[src/rtl/mig_tg_pkg.sv]
// Shared types and constants for the MIG write/read-back traffic checker.
package mig_tg_pkg;

    typedef enum logic [2:0] {
        StIdle,
        StWaitCal,
        StWrite,
        StRead,
        StDrain,
        StDone
    } tg_state_e;

    localparam logic [2:0] CMD_WR = 3'b000;
    localparam logic [2:0] CMD_RD = 3'b001;

    localparam logic [1:0] MODE_INC   = 2'd0;
    localparam logic [1:0] MODE_WALK1 = 2'd1;
    localparam logic [1:0] MODE_LFSR  = 2'd2;
    localparam logic [1:0] MODE_ADDR  = 2'd3;

    localparam logic [31:0] LFSR_SEED = 32'hACE1_0001;
    localparam logic [31:0] LFSR_TAPS = 32'h8020_0003;

    // Right-shifting Galois form: the bit shifted out decides whether the taps are applied.
    function automatic logic [31:0] lfsr_next(input logic [31:0] s);
        return s[0] ? ((s >> 1) ^ LFSR_TAPS) : (s >> 1);
    endfunction

endpackage

[src/rtl/mig_pattern_gen.sv]
// Regenerates the per-beat data pattern; load restarts at beat 0, step advances one beat.
module mig_pattern_gen
    import mig_tg_pkg::*;
#(
    parameter int unsigned DATA_W    = 256,
    parameter int unsigned ADDR_W    = 29,
    parameter int unsigned CNT_W     = 16,
    parameter int unsigned ADDR_STEP = 8
) (
    input  logic              i_clk,
    input  logic              i_rst,
    input  logic              i_load,
    input  logic              i_step,
    input  logic [1:0]        i_mode,
    input  logic [ADDR_W-1:0] i_base_addr,
    output logic [DATA_W-1:0] o_data
);

    localparam int unsigned LANES = DATA_W / 32;

    logic [1:0]        r_mode;
    logic [CNT_W-1:0]  r_idx;
    logic [ADDR_W-1:0] r_addr;
    logic [31:0]       r_lfsr;
    logic [CNT_W-1:0]  w_bit;

    always_ff @(posedge i_clk or posedge i_rst) begin
        if (i_rst) begin
            r_mode <= MODE_INC;
            r_idx  <= '0;
            r_addr <= '0;
            r_lfsr <= LFSR_SEED;
        end else if (i_load) begin
            r_mode <= i_mode;
            r_idx  <= '0;
            r_addr <= i_base_addr;
            r_lfsr <= LFSR_SEED;
        end else if (i_step) begin
            r_idx  <= r_idx + CNT_W'(1);
            r_addr <= r_addr + ADDR_W'(ADDR_STEP);
            r_lfsr <= lfsr_next(r_lfsr);
        end
    end

    assign w_bit = r_idx % CNT_W'(DATA_W);

    always_comb begin
        o_data = '0;
        unique case (r_mode)
            MODE_INC:   o_data = {LANES{32'(r_idx)}};
            MODE_WALK1: o_data = DATA_W'(1) << w_bit;
            MODE_LFSR:  o_data = {LANES{r_lfsr}};
            MODE_ADDR:  o_data = {LANES{32'(r_addr)}};
        endcase
    end

endmodule

[config.mk]
export PLATFORM = ihp-sg13g2
export DESIGN_NAME = mig_pattern_gen
export DESIGN_NICKNAME = d
export VERILOG_FILES = /design/src/rtl/mig_tg_pkg.sv /design/src/rtl/mig_pattern_gen.sv
export SDC_FILE = /design/constraint.sdc
export NUM_CORES = 1
export LEC_CHECK = 0
export ABC_AREA = 1
export CORE_UTILIZATION = 64
export CTS_CLUSTER_DIAMETER = 200
export DETAILED_ROUTE_END_ITERATION = 10
export DONT_BUFFER_PORTS = 1
export GPL_ROUTABILITY_DRIVEN = 0
export HOLD_SLACK_MARGIN = 0.06
export MAX_ROUTING_LAYER = Metal4
export PLACE_DENSITY_LB_ADDON = 0.15
export SYNTH_ARGS = -nofsm -noshare
export SYNTH_HDL_FRONTEND = slang
export SYNTH_SLANG_ARGS = --single-unit
[constraint.sdc]
create_clock -name i_clk -period 1.86 [get_ports i_clk]
set_clock_uncertainty 0.05 [all_clocks]
set_input_delay 0.093 -clock i_clk [delete_from_list [all_inputs] [get_ports i_clk]]
set_output_delay 0.093 -clock i_clk [all_outputs]
set_load 0.05 [all_outputs]
==> results_dict.tcl, run 1 <==
set metrics [dict create \
    cts_sinks 79 \
    die_y_microns 172 \
    synth-simple-area-share_pct 27.1 \
    initial_core_util_pct 66.4 \
    ys_types 28 \
    cts_made_buffers 17 \
    crit_endpoint "r_addr[26]$_DFFE_PP0P_/D" \
    dp_hpwl_microns 32400 \
    synth_comb_area_leader "compound AO/OA/AOI/OAI gates" \
    syn_area_sq_um 11900 \
    synth_compound_area_share_pct 28.5 \
    cts_max_path_buffers 2 \
    antenna_found_initial 0 \
    ys.warnings.count 1 \
    root_buffer "buf_4" \
    worstEpCategory "register input" \
    place_ws_ns 0.0143 \
    ys_seq_area_share_pct 32.4 \
    num_io_pins 291 \
    synthCells 1045 \
    synth_mux_area_share_pct 0.456 \
    die_w_microns 172 \
    status "did not finish" \
    first-error "[ERROR DPL-0033] detailed placement checks failed during check placement." \
    synthXorXnorAreaFrac_pct 0.486 \
    cts_max_level 4 \
    portBuffers 0 \
    fp-row-count 35 \
    ys_seq_elements 79 \
    failed_stage "global routing (5_1_grt)" \
    syn_area_per_cell_sq_um 11.4 \
    synth_fp_nets 1080 \
    grt_max_degree 42 \
]
stage by stage:
step | instance area, sq um | hold slack (ns) | util [%] | instances
after floorplan | 11900 | 0.142 | - | 1045
after global placement | 14600 | 0.153 | 81.1 | 1313
after detailed placement | 14600 | 0.157 | 81.1 | 1313
after CTS | 16700 | 0.139 | 92.9 | 1441
cell families after synthesis:
kind of cell,after synthesis
AO/OA/AOI/OAI,359
XOR/XNOR,4
buffers and inverters,199
flip-flops,79
multiplexers,3
AND/OR/NAND/NOR,401
cell usage after synthesis:
cell	n	area, sq um
nand3b_1	1	12.7
nand3_1	68	617
nor3_1	40	363
o21ai_1	306	2780
and2_1	1	9.07
nor3_2	4	65.3
nor2b_1	4	36.3
nand2_1	196	1420
mux2_1	3	54.4
buf_4	1	14.5
nor4_1	4	43.5
inv_1	80	435
buf_8	1	23.6
nor2_1	67	486
nand4_1	3	32.7
inv_2	3	21.8
nand2b_2	1	14.5
buf_1	114	827
and3_1	3	38.1
dfrbpq_1	79	3870
a221oi_1	18	261
nand2_2	4	43.5
a22oi_1	25	271
nor2_2	1	10.9
xnor2_1	1	14.5
xor2_1	3	43.5
nand2b_1	4	36.3
a21oi_1	10	90.7
timing repair:
item                                   CTS
setup buffers                           32
setup endpoints to repair              194
endpoints found under the hold margin   58
hold buffers                            78
pin swaps                               18
resized for setup                       12
==> run 2: changes to the inputs <==
--- a/config.mk
+++ b/config.mk
@@ -6,13 +6,10 @@
 export NUM_CORES = 1
 export LEC_CHECK = 0
 export ABC_AREA = 1
-export CORE_UTILIZATION = 64
-export CTS_CLUSTER_DIAMETER = 200
+export CORE_UTILIZATION = 40
 export DETAILED_ROUTE_END_ITERATION = 10
 export DONT_BUFFER_PORTS = 1
 export GPL_ROUTABILITY_DRIVEN = 0
-export HOLD_SLACK_MARGIN = 0.06
-export MAX_ROUTING_LAYER = Metal4
 export PLACE_DENSITY_LB_ADDON = 0.15
 export SYNTH_ARGS = -nofsm -noshare
 export SYNTH_HDL_FRONTEND = slang
==> run 2 against run 1 <==
  * The flow now finishes, with violations (max-fanout violations)
  * Synthesized cell count unchanged
  * Synthesized area stayed put
==> results_dict.tcl, run 2 <==
set metrics [dict create \
    nNetsFinal 1476 \
    cap_violations 0 \
    n_tap_cell 0 \
    finalCoreUtilization_pct 57.5 \
    top_register "r_lfsr" \
    layout.cells.non_filler 1440 \
    ys.warnings.count 1 \
    critPathLaunchType "flop" \
    dp_hpwl_microns 33600 \
    synth.largest_area_cell "dfrbpq_1" \
    ys_seq_area_share_pct 32.4 \
    drt_pass1_iterations 5 \
    finalMaxSlewViolations 0 \
    largestRegisters "r_lfsr (32), r_addr (29), r_idx (16)" \
    grt-ovfl-total 0 \
    grt_first_pass_wirelength_microns 59100 \
    dp.cells 1342 \
    root_buffer "buf_8" \
    leakagePower_nw 878 \
    largest_reg_flops 32 \
    worst_slack_ns 0.0397 \
    final_common_cell "o21ai_1" \
    cts_max_level 4 \
    routed-wl-metal3_microns 21100 \
    crit_required_ns 1.72 \
    period_share_pct 97.9 \
    max-vdd-ir-drop_mv 8.64 \
    coreArea_sq_um 29300 \
    rsz0062_at_grt "true" \
    die_w_microns 208 \
    detail-route-antenna-nets 0 \
    cts_sinks 79 \
    fin_area_sq_um 16900 \
    portBuffers 0 \
    synth_fp_nets 1080 \
    drive_above_1_share_pct 21.0 \
    synth_top_area_share_pct 32.4 \
    setup_viol 0 \
    die_y_microns 208 \
    critPathMaxFanout 8 \
    syn_area_sq_um 11900 \
    antenna_cells 0 \
    syn2layout_area_growth_pct 41.2 \
    status "complete, but fails checks" \
    fanout_violations 1 \
    hold_class "in2reg" \
    drt-initial-drc-count 436 \
    powerDensity_nw_per_um2 383 \
    final-hold-violation-count 0 \
    worst_pin_slew_ns 0.482 \
    syn_area_per_cell_sq_um 11.4 \
    vias_per_cell 6.08 \
    yosysMostFrequentCell "o21ai_1" \
    grt_pass1_vias 8484 \
    layout_min_cycle_time_ns 1.82 \
    fp-row-count 45 \
    cts_made_buffers 17 \
    fmax_ghz 0.549 \
    design.die.area_sq_um 43200 \
    place_ws_ns 0.0554 \
    drt_wl_total_microns 41500 \
    synthTopCellsByArea "dfrbpq_1 32%, o21ai_1 23%, nand2_1 12%, buf_1 6.9%, nand3_1 5.2%" \
    routedWlPerCell_microns 28.8 \
    worstSkewPairLatency_ns 0.30 \
    vias 8757 \
    synth_common_cells "306 x o21ai_1, 196 x nand2_1, 114 x buf_1" \
    final_cell_mix "306 x o21ai_1, 217 x buf_1, 194 x nand2_1" \
    antenna_found_initial 0 \
    drc 0 \
    clk_pin_slew_ns 0.03 \
    maxSlewHeadroom_pct 80.8 \
    drt-metal2-wl_microns 19100 \
    cts_max_path_buffers 2 \
    critPathArrivalTime_ns 1.68 \
    tritoncts "done" \
    dpl_cell_area_sq_um 14800 \
    ys_types 28 \
    dr_wl_metal4_microns 1300 \
    track_usage_pct 12.0 \
    grt_max_degree 46 \
    violations "max-fanout violations" \
    worst_setup_path_end_kind "output pin" \
    initial_core_util_pct 40.7 \
    synth_ff_type "dfrbpq_1" \
    synthCells 1045 \
    ys_seq_elements 79 \
    num_io_pins 291 \
    path_class "reg2out" \
]
==> run 2: cell counts after synthesis <==
Identical to the previous run, type by type.
==> run 2: cell families after synthesis <==
| logic type | Yosys count | synth area share, % |
|---|---|---|
| compound gates | 359 | 28.5 |
| simple gates | 401 | 27.1 |
| buf+inv | 199 | 11.1 |
| xor+xnor | 4 | 0.486 |
| mux | 3 | 0.456 |
| flops | 79 | 32.4 |
==> run 2: power by group <==
part	switching, W	total [W]	internal [W]
Sequential	0.0000727	0.00250	0.00243
Clock	0.000559	0.00185	0.00129
Combinational	0.00153	0.00211	0.000578
==> run 2: per-stage QoR <==
step | TNS (ns) | power, W | hold WS (ns)
final | 0 | 0.00646 | 0.0439
after global routing | -1.05 | 0.00668 | 0.0492
after CTS | 0 | 0.00638 | 0.0136
after detailed placement | 0 | 0.00446 | 0.158
after global placement | 0 | 0.00445 | 0.148
after floorplan | 0 | 0.00384 | 0.142
==> run 2: per-layer routing <==
layer   vias to the layer above  GRT usage [%]  part of all wire [%]
Metal1                     4386              -                     -
Metal4                        0          0.175                   3.1
Metal3                      230           21.3                    51
Metal5                        -              0                     0
Metal2                     4141           27.0                    46
==> run 2: what timing repair did <==
item / CTS / global route
pin swaps: 9 / 18
cloned: 0 / 0
hold buffers: 34 / 0
hold endpoints to repair: 49 / 0
resized for setup: 4 / 90
setup buffers: 16 / 24
endpoints found under the setup margin: 73 / 209
==> run 2: path summary, 6_finish.rpt <==
| check | depth (start not counted) | from | to | slack, ns |
|---|---|---|---|---|
| worst max-delay path | 6 | r_idx[3] | o_data[67] | 0.04 |
| worst min-delay path | 3 | i_step | r_addr[4] | 0.04 |
| worst max register to register | 12 | r_addr[4] | r_addr[24] | 0.08 |
| worst min register to register | 2 | r_lfsr[23] | r_lfsr[22] | 0.24 |
| max in group asynchronous | 3 | i_rst | r_idx[6] | 1.25 |
| min in group asynchronous | 2 | i_rst | r_addr[25] | 0.18 |
==> run 2: cell type report <==
class                           instances  area (sq um)
Inverter                               83           468
Multi-Input combinational cell        767          6860
Sequential cell                        79          3880
Clock buffer                           17           749
Clock inverter                          1          5.44
Fill cell                            1758         12500
Timing Repair Buffer                  493          4890
==> run 2: worst max-delay path, cell delays in order, from the launching register on <==
cell and delay (ns):
dfrbpq_1 0.20, buf_1 0.12, buf_1 0.19, nor3_1 0.27, nand3_1 0.20, o21ai_1 0.16, buf_1 0.24
No activity file was read; power rests on OpenSTA's default activity.
==> run 3: changes to the inputs <==
--- a/config.mk
+++ b/config.mk
@@ -5,11 +5,11 @@
 export SDC_FILE = /design/constraint.sdc
 export NUM_CORES = 1
 export LEC_CHECK = 0
-export ABC_AREA = 1
 export CORE_UTILIZATION = 40
 export DETAILED_ROUTE_END_ITERATION = 10
 export DONT_BUFFER_PORTS = 1
 export GPL_ROUTABILITY_DRIVEN = 0
+export GPL_TIMING_DRIVEN = 0
 export PLACE_DENSITY_LB_ADDON = 0.15
 export SYNTH_ARGS = -nofsm -noshare
 export SYNTH_HDL_FRONTEND = slang
==> run 3 against run 2 <==
  * The flow finishes with violations (max-fanout violations, negative setup slack)
  * Die area grew 0.54%
  * Clock power about the same
  * Utilization down 4.8 points
  * Synthesized cell count is 13% lower
  * Sequential power about the same
==> results_dict.tcl, run 3 <==
set metrics [dict create \
    worst_pin_slew_ns 0.697 \
    synth.largest_area_cell "dfrbpq_1" \
    leakagePower_nw 989 \
    synth_comb_area_leader "compound AO/OA/AOI/OAI gates" \
    antenna_found_initial 0 \
    dp.cells 990 \
    final_cell_mix "298 x o21ai_1, 90 x buf_1, 79 x dfrbpq_1" \
    rr_endpoint "r_addr[23]" \
    crit_end "o_data[57]" \
    finalCoreUtilization_pct 52.7 \
    worst_slack_ns -0.00460 \
    status "complete, but fails checks" \
    finalMaxSlewViolations 0 \
    worst_setup_path_end_kind "output pin" \
    worstSetupStartpoint "r_mode[1]" \
    antenna_cells 0 \
    cts_made_buffers 17 \
    ys_types 31 \
    drc 0 \
    fp-row-count 45 \
    max_stage_delay_ns 0.50 \
    setup_viol 1 \
    cp.buffers_inverters 6 \
    drive_above_1_share_pct 20.2 \
    path_class "reg2out" \
    largestRegisters "r_lfsr (32), r_addr (29), r_idx (16)" \
    synth_top_area_share_pct 32.2 \
    timing.setup.tns_ns -0.00460 \
    crit_chain "buf_8 -> buf_16 -> nor2b_2 -> nor2b_2 -> buf_1 -> nand2_2 -> buf_8 -> buf_16 -> buf_16 -> o21ai_1" \
    finalPower_w 0.00607 \
    cts_sinks 79 \
    syn_area_sq_um 12000 \
    drt-initial-drc-count 569 \
    rrSetupSlack_ns 0.44 \
    critPathMaxFanout 8 \
    largest_reg_flops 32 \
    root_buffer "buf_8" \
    critPathArrivalTime_ns 1.72 \
    fmax_ghz 0.536 \
    num_io_pins 291 \
    routedWlPerCell_microns 39.6 \
    final_common_cell "o21ai_1" \
    vias_per_cell 7.25 \
    slowest_stage "o21ai_1" \
    die_w_microns 208 \
    portBuffers 0 \
    syn2layout_area_growth_pct 28.9 \
    top_register "r_lfsr" \
    tritoncts "done" \
    die_y_microns 208 \
    grt_first_pass_wirelength_microns 57700 \
    drt_wl_total_microns 42400 \
    worstSkewPairLatency_ns 0.29 \
    violations "max-fanout violations, negative setup slack" \
    cts_max_path_buffers 2 \
    grt_pass1_vias 7178 \
    detail-route-antenna-nets 0 \
    dp_hpwl_microns 34100 \
    synth_fp_nets 948 \
    critPathLaunchType "flop" \
    track_usage_pct 12.0 \
    maxSlewHeadroom_pct 72.2 \
    grt_max_degree 17 \
    powerDensity_nw_per_um2 392 \
    synth-simple-area-share_pct 22.4 \
    max-vdd-ir-drop_mv 10.4 \
    ys.warnings.count 1 \
    n_tap_cell 0 \
    r2r-start "r_addr[4]" \
    synthTopCellsByArea "dfrbpq_1 32%, o21ai_1 23%, nand2_1 5.9%, mux2_1 4.4%, buf_2 4.3%" \
    synth_ff_type "dfrbpq_1" \
    drt_pass1_iterations 5 \
    synthXorXnorAreaFrac_pct 3.38 \
    coreArea_sq_um 29400 \
    synth_mux_area_share_pct 4.38 \
    clk_pin_slew_ns 0.03 \
    rsz0062_at_grt "true" \
    hold_class "in2reg" \
    place_ws_ns -0.109 \
    nNetsFinal 1107 \
    initial_core_util_pct 40.9 \
    grt-ovfl-total 0 \
    synth_common_cells "298 x o21ai_1, 98 x nand2_1, 79 x dfrbpq_1" \
    layout_min_cycle_time_ns 1.86 \
    yosysMostFrequentCell "o21ai_1" \
    r2r_cells 8 \
    layout.cells.non_filler 1071 \
    period_share_pct 100 \
    path_depth 10 \
    design.die.area_sq_um 43400 \
    synth_compound_area_share_pct 26.5 \
    ys_seq_area_share_pct 32.2 \
    synthCells 913 \
    vias 7770 \
    syn_area_per_cell_sq_um 13.2 \
    crit_top_cell "buf_16" \
    crit_family "compound AO/OA/AOI/OAI gates" \
    final-hold-violation-count 0 \
    cts_max_level 4 \
    crit_required_ns 1.72 \
    ys_seq_elements 79 \
    cap_violations 0 \
    fanout_violations 1 \
]
[run 3: cell types whose count changed after synthesis, sizes merged, moves of 24 or more]
cell,delta
nand2b,+24
nand3,-28
nor2,-37
inv,-74
nor3,-31
nand2,-90
mux2,+26
[run 3: cell type report]
cell class | count | area [sq um]
sequential | 79 | 3870
clock buffer | 17 | 749
fill | 1704 | 13900
clock inverter | 1 | 5.44
inverter | 9 | 50.8
buffer | 121 | 1640
timing repair buffer | 142 | 2230
multi-input combinational | 702 | 6940
[run 3: through the flow]
stage / hold slack [ns] / area (sq um)
3_3_place_gp: 0.149 / 12000
5_1_grt: 0.0298 / 15500
3_5_place_dp: 0.147 / 12600
6_report: 0.0337 / 15500
4_1_cts: 0.0238 / 14500
2_1_floorplan: 0.142 / 12000
[run 3: how the worst min path moves through the flow]
stage                             to  slack, ns            start  cells after the start
after detailed placement  r_addr[12]       0.15  i_base_addr[12]                      2
after floorplan            r_addr[6]       0.14   i_base_addr[6]                      2
final                       r_idx[0]       0.03           i_step                      4
after global routing      r_lfsr[30]       0.03           i_step                      5
after CTS                 r_lfsr[30]       0.02           i_step                      5
after global placement     r_addr[7]       0.15   i_base_addr[7]                      2
[run 3: report_power, final]
part / switching (W) / internal (W)
sequential: 0.0000635 / 0.00240
combinational: 0.00138 / 0.000384
clock: 0.000560 / 0.00129
total: 0.00200 / 0.00407
[run 3: kinds of logic after synthesis]
kind of cell           Yosys count
AO/OA/AOI/OAI                  347
XOR/XNOR                        28
buffers and inverters          132
flip-flops                      79
multiplexers                    29
AND/OR/NAND/NOR                298
[run 3: what timing repair did]
item | in CTS | in global routing
setup buffers | 18 | 19
setup endpoints to repair | 256 | 250
gates resized for setup | 100 | 93
pin swaps | 68 | 71
hold buffers | 31 | 0
endpoints found under the hold margin | 31 | 0
[run 3: metal layers]
layer / track usage, % / wire [microns] / vias to the layer above
Metal2: 29.1 / 19800 / 3766
Metal1: - / - / 3562
Metal3: 19.4 / 19800 / 432
Metal4: 0.584 / 2620 / 10
Metal5: 0 / 85 / -
[run 3: tightest hold or removal path, cell delays in order]
cell and delay [ns]:
buf_8 0.06, buf_1 0.09, xnor2_1 0.08, nor2_1 0.03
==> run 4: changes to the inputs <==
--- a/config.mk
+++ b/config.mk
@@ -5,6 +5,7 @@
 export SDC_FILE = /design/constraint.sdc
 export NUM_CORES = 1
 export LEC_CHECK = 0
+export ABC_AREA = 1
 export CORE_UTILIZATION = 40
 export DETAILED_ROUTE_END_ITERATION = 10
 export DONT_BUFFER_PORTS = 1
==> run 4 against run 3 <==
  * The flow still finishes with violations (max-fanout violations, negative setup slack)
  * Final cell count rose by 17%
  * Count of clock-buffer cells in the layout unchanged
  * First-iteration DRC count rose by 21%
  * Fmax decreased by 2.7%
  * Wire length grew 10%
  * Clock power barely moved
  * Register-to-register slack worse by 0.36 ns
  * Largest cell class unchanged
==> results_dict.tcl, run 4 (synthesis gave the netlist of run 2 again) <==
set metrics [dict create \
    nNetsFinal 1291 \
    p_int_w 0.00415 \
    antenna_cells 0 \
    final-hold-violation-count 0 \
    portBuffers 0 \
    grt_pass1_vias 8216 \
    cap_violations 0 \
    top_register "r_lfsr" \
    dpl_cell_area_sq_um 12600 \
    path_class "reg2out" \
    whs_ns 0.0490 \
    vias 8829 \
    fin_area_sq_um 15800 \
    worstSkewPairLatency_ns 0.30 \
    layout_min_cycle_time_ns 1.92 \
    num_io_pins 291 \
    initial_core_util_pct 40.7 \
    tritoncts "done" \
    cts_made_buffers 17 \
    max-vdd-ir-drop_mv 13.5 \
    hold_path_depth 3 \
    violations "max-fanout violations, negative setup slack" \
    fanout_violations 1 \
    period_share_pct 103 \
    pwr-share-seq_pct 39.5 \
    coreArea_sq_um 29300 \
    rsz0062_at_grt "true" \
    finalCoreUtilization_pct 53.8 \
    detail-route-antenna-nets 0 \
    cts_sinks 79 \
    fmax_ghz 0.522 \
    largest_reg_flops 32 \
    drive_above_1_share_pct 21.0 \
    cts_max_path_buffers 2 \
    die_w_microns 208 \
    worst_pin_slew_ns 0.653 \
    final_cell_mix "306 x o21ai_1, 157 x nand2_1, 155 x buf_1" \
    track_usage_pct 13.6 \
    drt_wl_total_microns 46700 \
    fp-row-count 45 \
    critPathArrivalTime_ns 1.77 \
    pwr-share-comb_pct 31.4 \
    grt_max_degree 17 \
    powerDensity_nw_per_um2 402 \
    worst_slack_ns -0.0558 \
    power.switching_w 0.00220 \
    critPathMaxFanout 8 \
    sw_frac_of_total_pct 34.6 \
    worst_setup_path_end_kind "output pin" \
    drt-initial-drc-count 689 \
    final_common_cell "o21ai_1" \
    drc 0 \
    grt-ovfl-total 0 \
    setup_viol 9 \
    vias_per_cell 7.04 \
    antenna_found_initial 0 \
    clk_pin_slew_ns 0.03 \
    routedWlPerCell_microns 37.2 \
    cts_max_level 4 \
    multi_input_area_sq_um 7150 \
    grt_first_pass_wirelength_microns 64500 \
    largestRegisters "r_lfsr (32), r_addr (29), r_idx (16)" \
    clkPwrFrac_pct 29.1 \
    fillers 1773 \
    drt_pass1_iterations 6 \
    root_buffer "buf_8" \
    die_y_microns 208 \
    dp_hpwl_microns 37800 \
    syn2layout_area_growth_pct 32.2 \
    hold_class "in2reg" \
    r2r_cells 13 \
    finalPower_w 0.00635 \
    design.die.area_sq_um 43200 \
    critPathLaunchType "flop" \
    finalMaxSlewViolations 0 \
    maxSlewHeadroom_pct 74.0 \
    n_tap_cell 0 \
    leakagePower_nw 941 \
    status "complete, but fails checks" \
    register_area_sq_um 3890 \
    crit_required_ns 1.72 \
]
==> run 4: power by group through the flow <==
stage	sequential (W)	clock, W	combinational (W)
detailed placement	0.00251	0	0.00169
global route	0.00252	0.00192	0.00209
CTS	0.00250	0.00186	0.00182
finish	0.00251	0.00185	0.00200
floorplan	0.00249	0	0.00135
global placement	0.00252	0	0.00165
==> run 4: worst paths after layout <==
check / to / slack (ns) / from
max in group asynchronous: r_lfsr[14] / 0.88 / i_rst
worst min register to register: r_lfsr[22] / 0.24 / r_lfsr[23]
worst min-delay path: r_idx[2] / 0.05 / i_step
worst max register to register: r_addr[27] / 0.08 / r_addr[4]
min in group asynchronous: r_idx[15] / 0.14 / i_rst
worst max-delay path: o_data[160] / -0.06 / r_idx[2]
==> run 4: layer usage <==
| layer | vias up | routed length (microns) | track usage, % |
|---|---|---|---|
| Metal2 | 4188 | 20500 | 31.7 |
| Metal1 | 4043 | - | - |
| Metal5 | - | 298 | 0 |
| Metal4 | 35 | 4790 | 1.98 |
| Metal3 | 563 | 21200 | 21.9 |
==> run 4: cell type report <==
class	count	share of cell area (%)
clock buffers	17	4.75
multi-input cells	767	45.3
plain buffers	112	6.83
flip-flops and latches	79	24.7
inverters	83	3.28
clock inverters	1	0.0345
repair buffers	196	15.1
==> run 4: stage by stage <==
| stage | TNS, ns | cells | setup slack [ns] |
|---|---|---|---|
| 2_1_floorplan | 0 | 1045 | 0.138 |
| 5_1_grt | -3.31 | 1255 | -0.126 |
| 6_report | -0.199 | 1255 | -0.0558 |
| 3_5_place_dp | -1.65 | 1133 | -0.205 |
| 3_3_place_gp | -34.94 | 1045 | -0.447 |
| 4_1_cts | -0.0166 | 1224 | -0.0125 |
==> run 4: repair_timing <==
item,4_1_cts,5_1_grt
setup endpoints to repair,267,271
pin swaps,77,120
setup buffers,44,40
endpoints found under the hold margin,32,0
hold buffers,32,0
gates resized for setup,162,157
==> run 4: critical path, cell delays in order, from the launching register on <==
cell and delay [ns]:
dfrbpq_2 0.18, buf_8 0.08, inv_8 0.03, nand3_1 0.09, buf_4 0.11, nand2b_2 0.12, buf_8 0.09, buf_1 0.08
nor2_2 0.10, nand2_2 0.09, o21ai_1 0.51
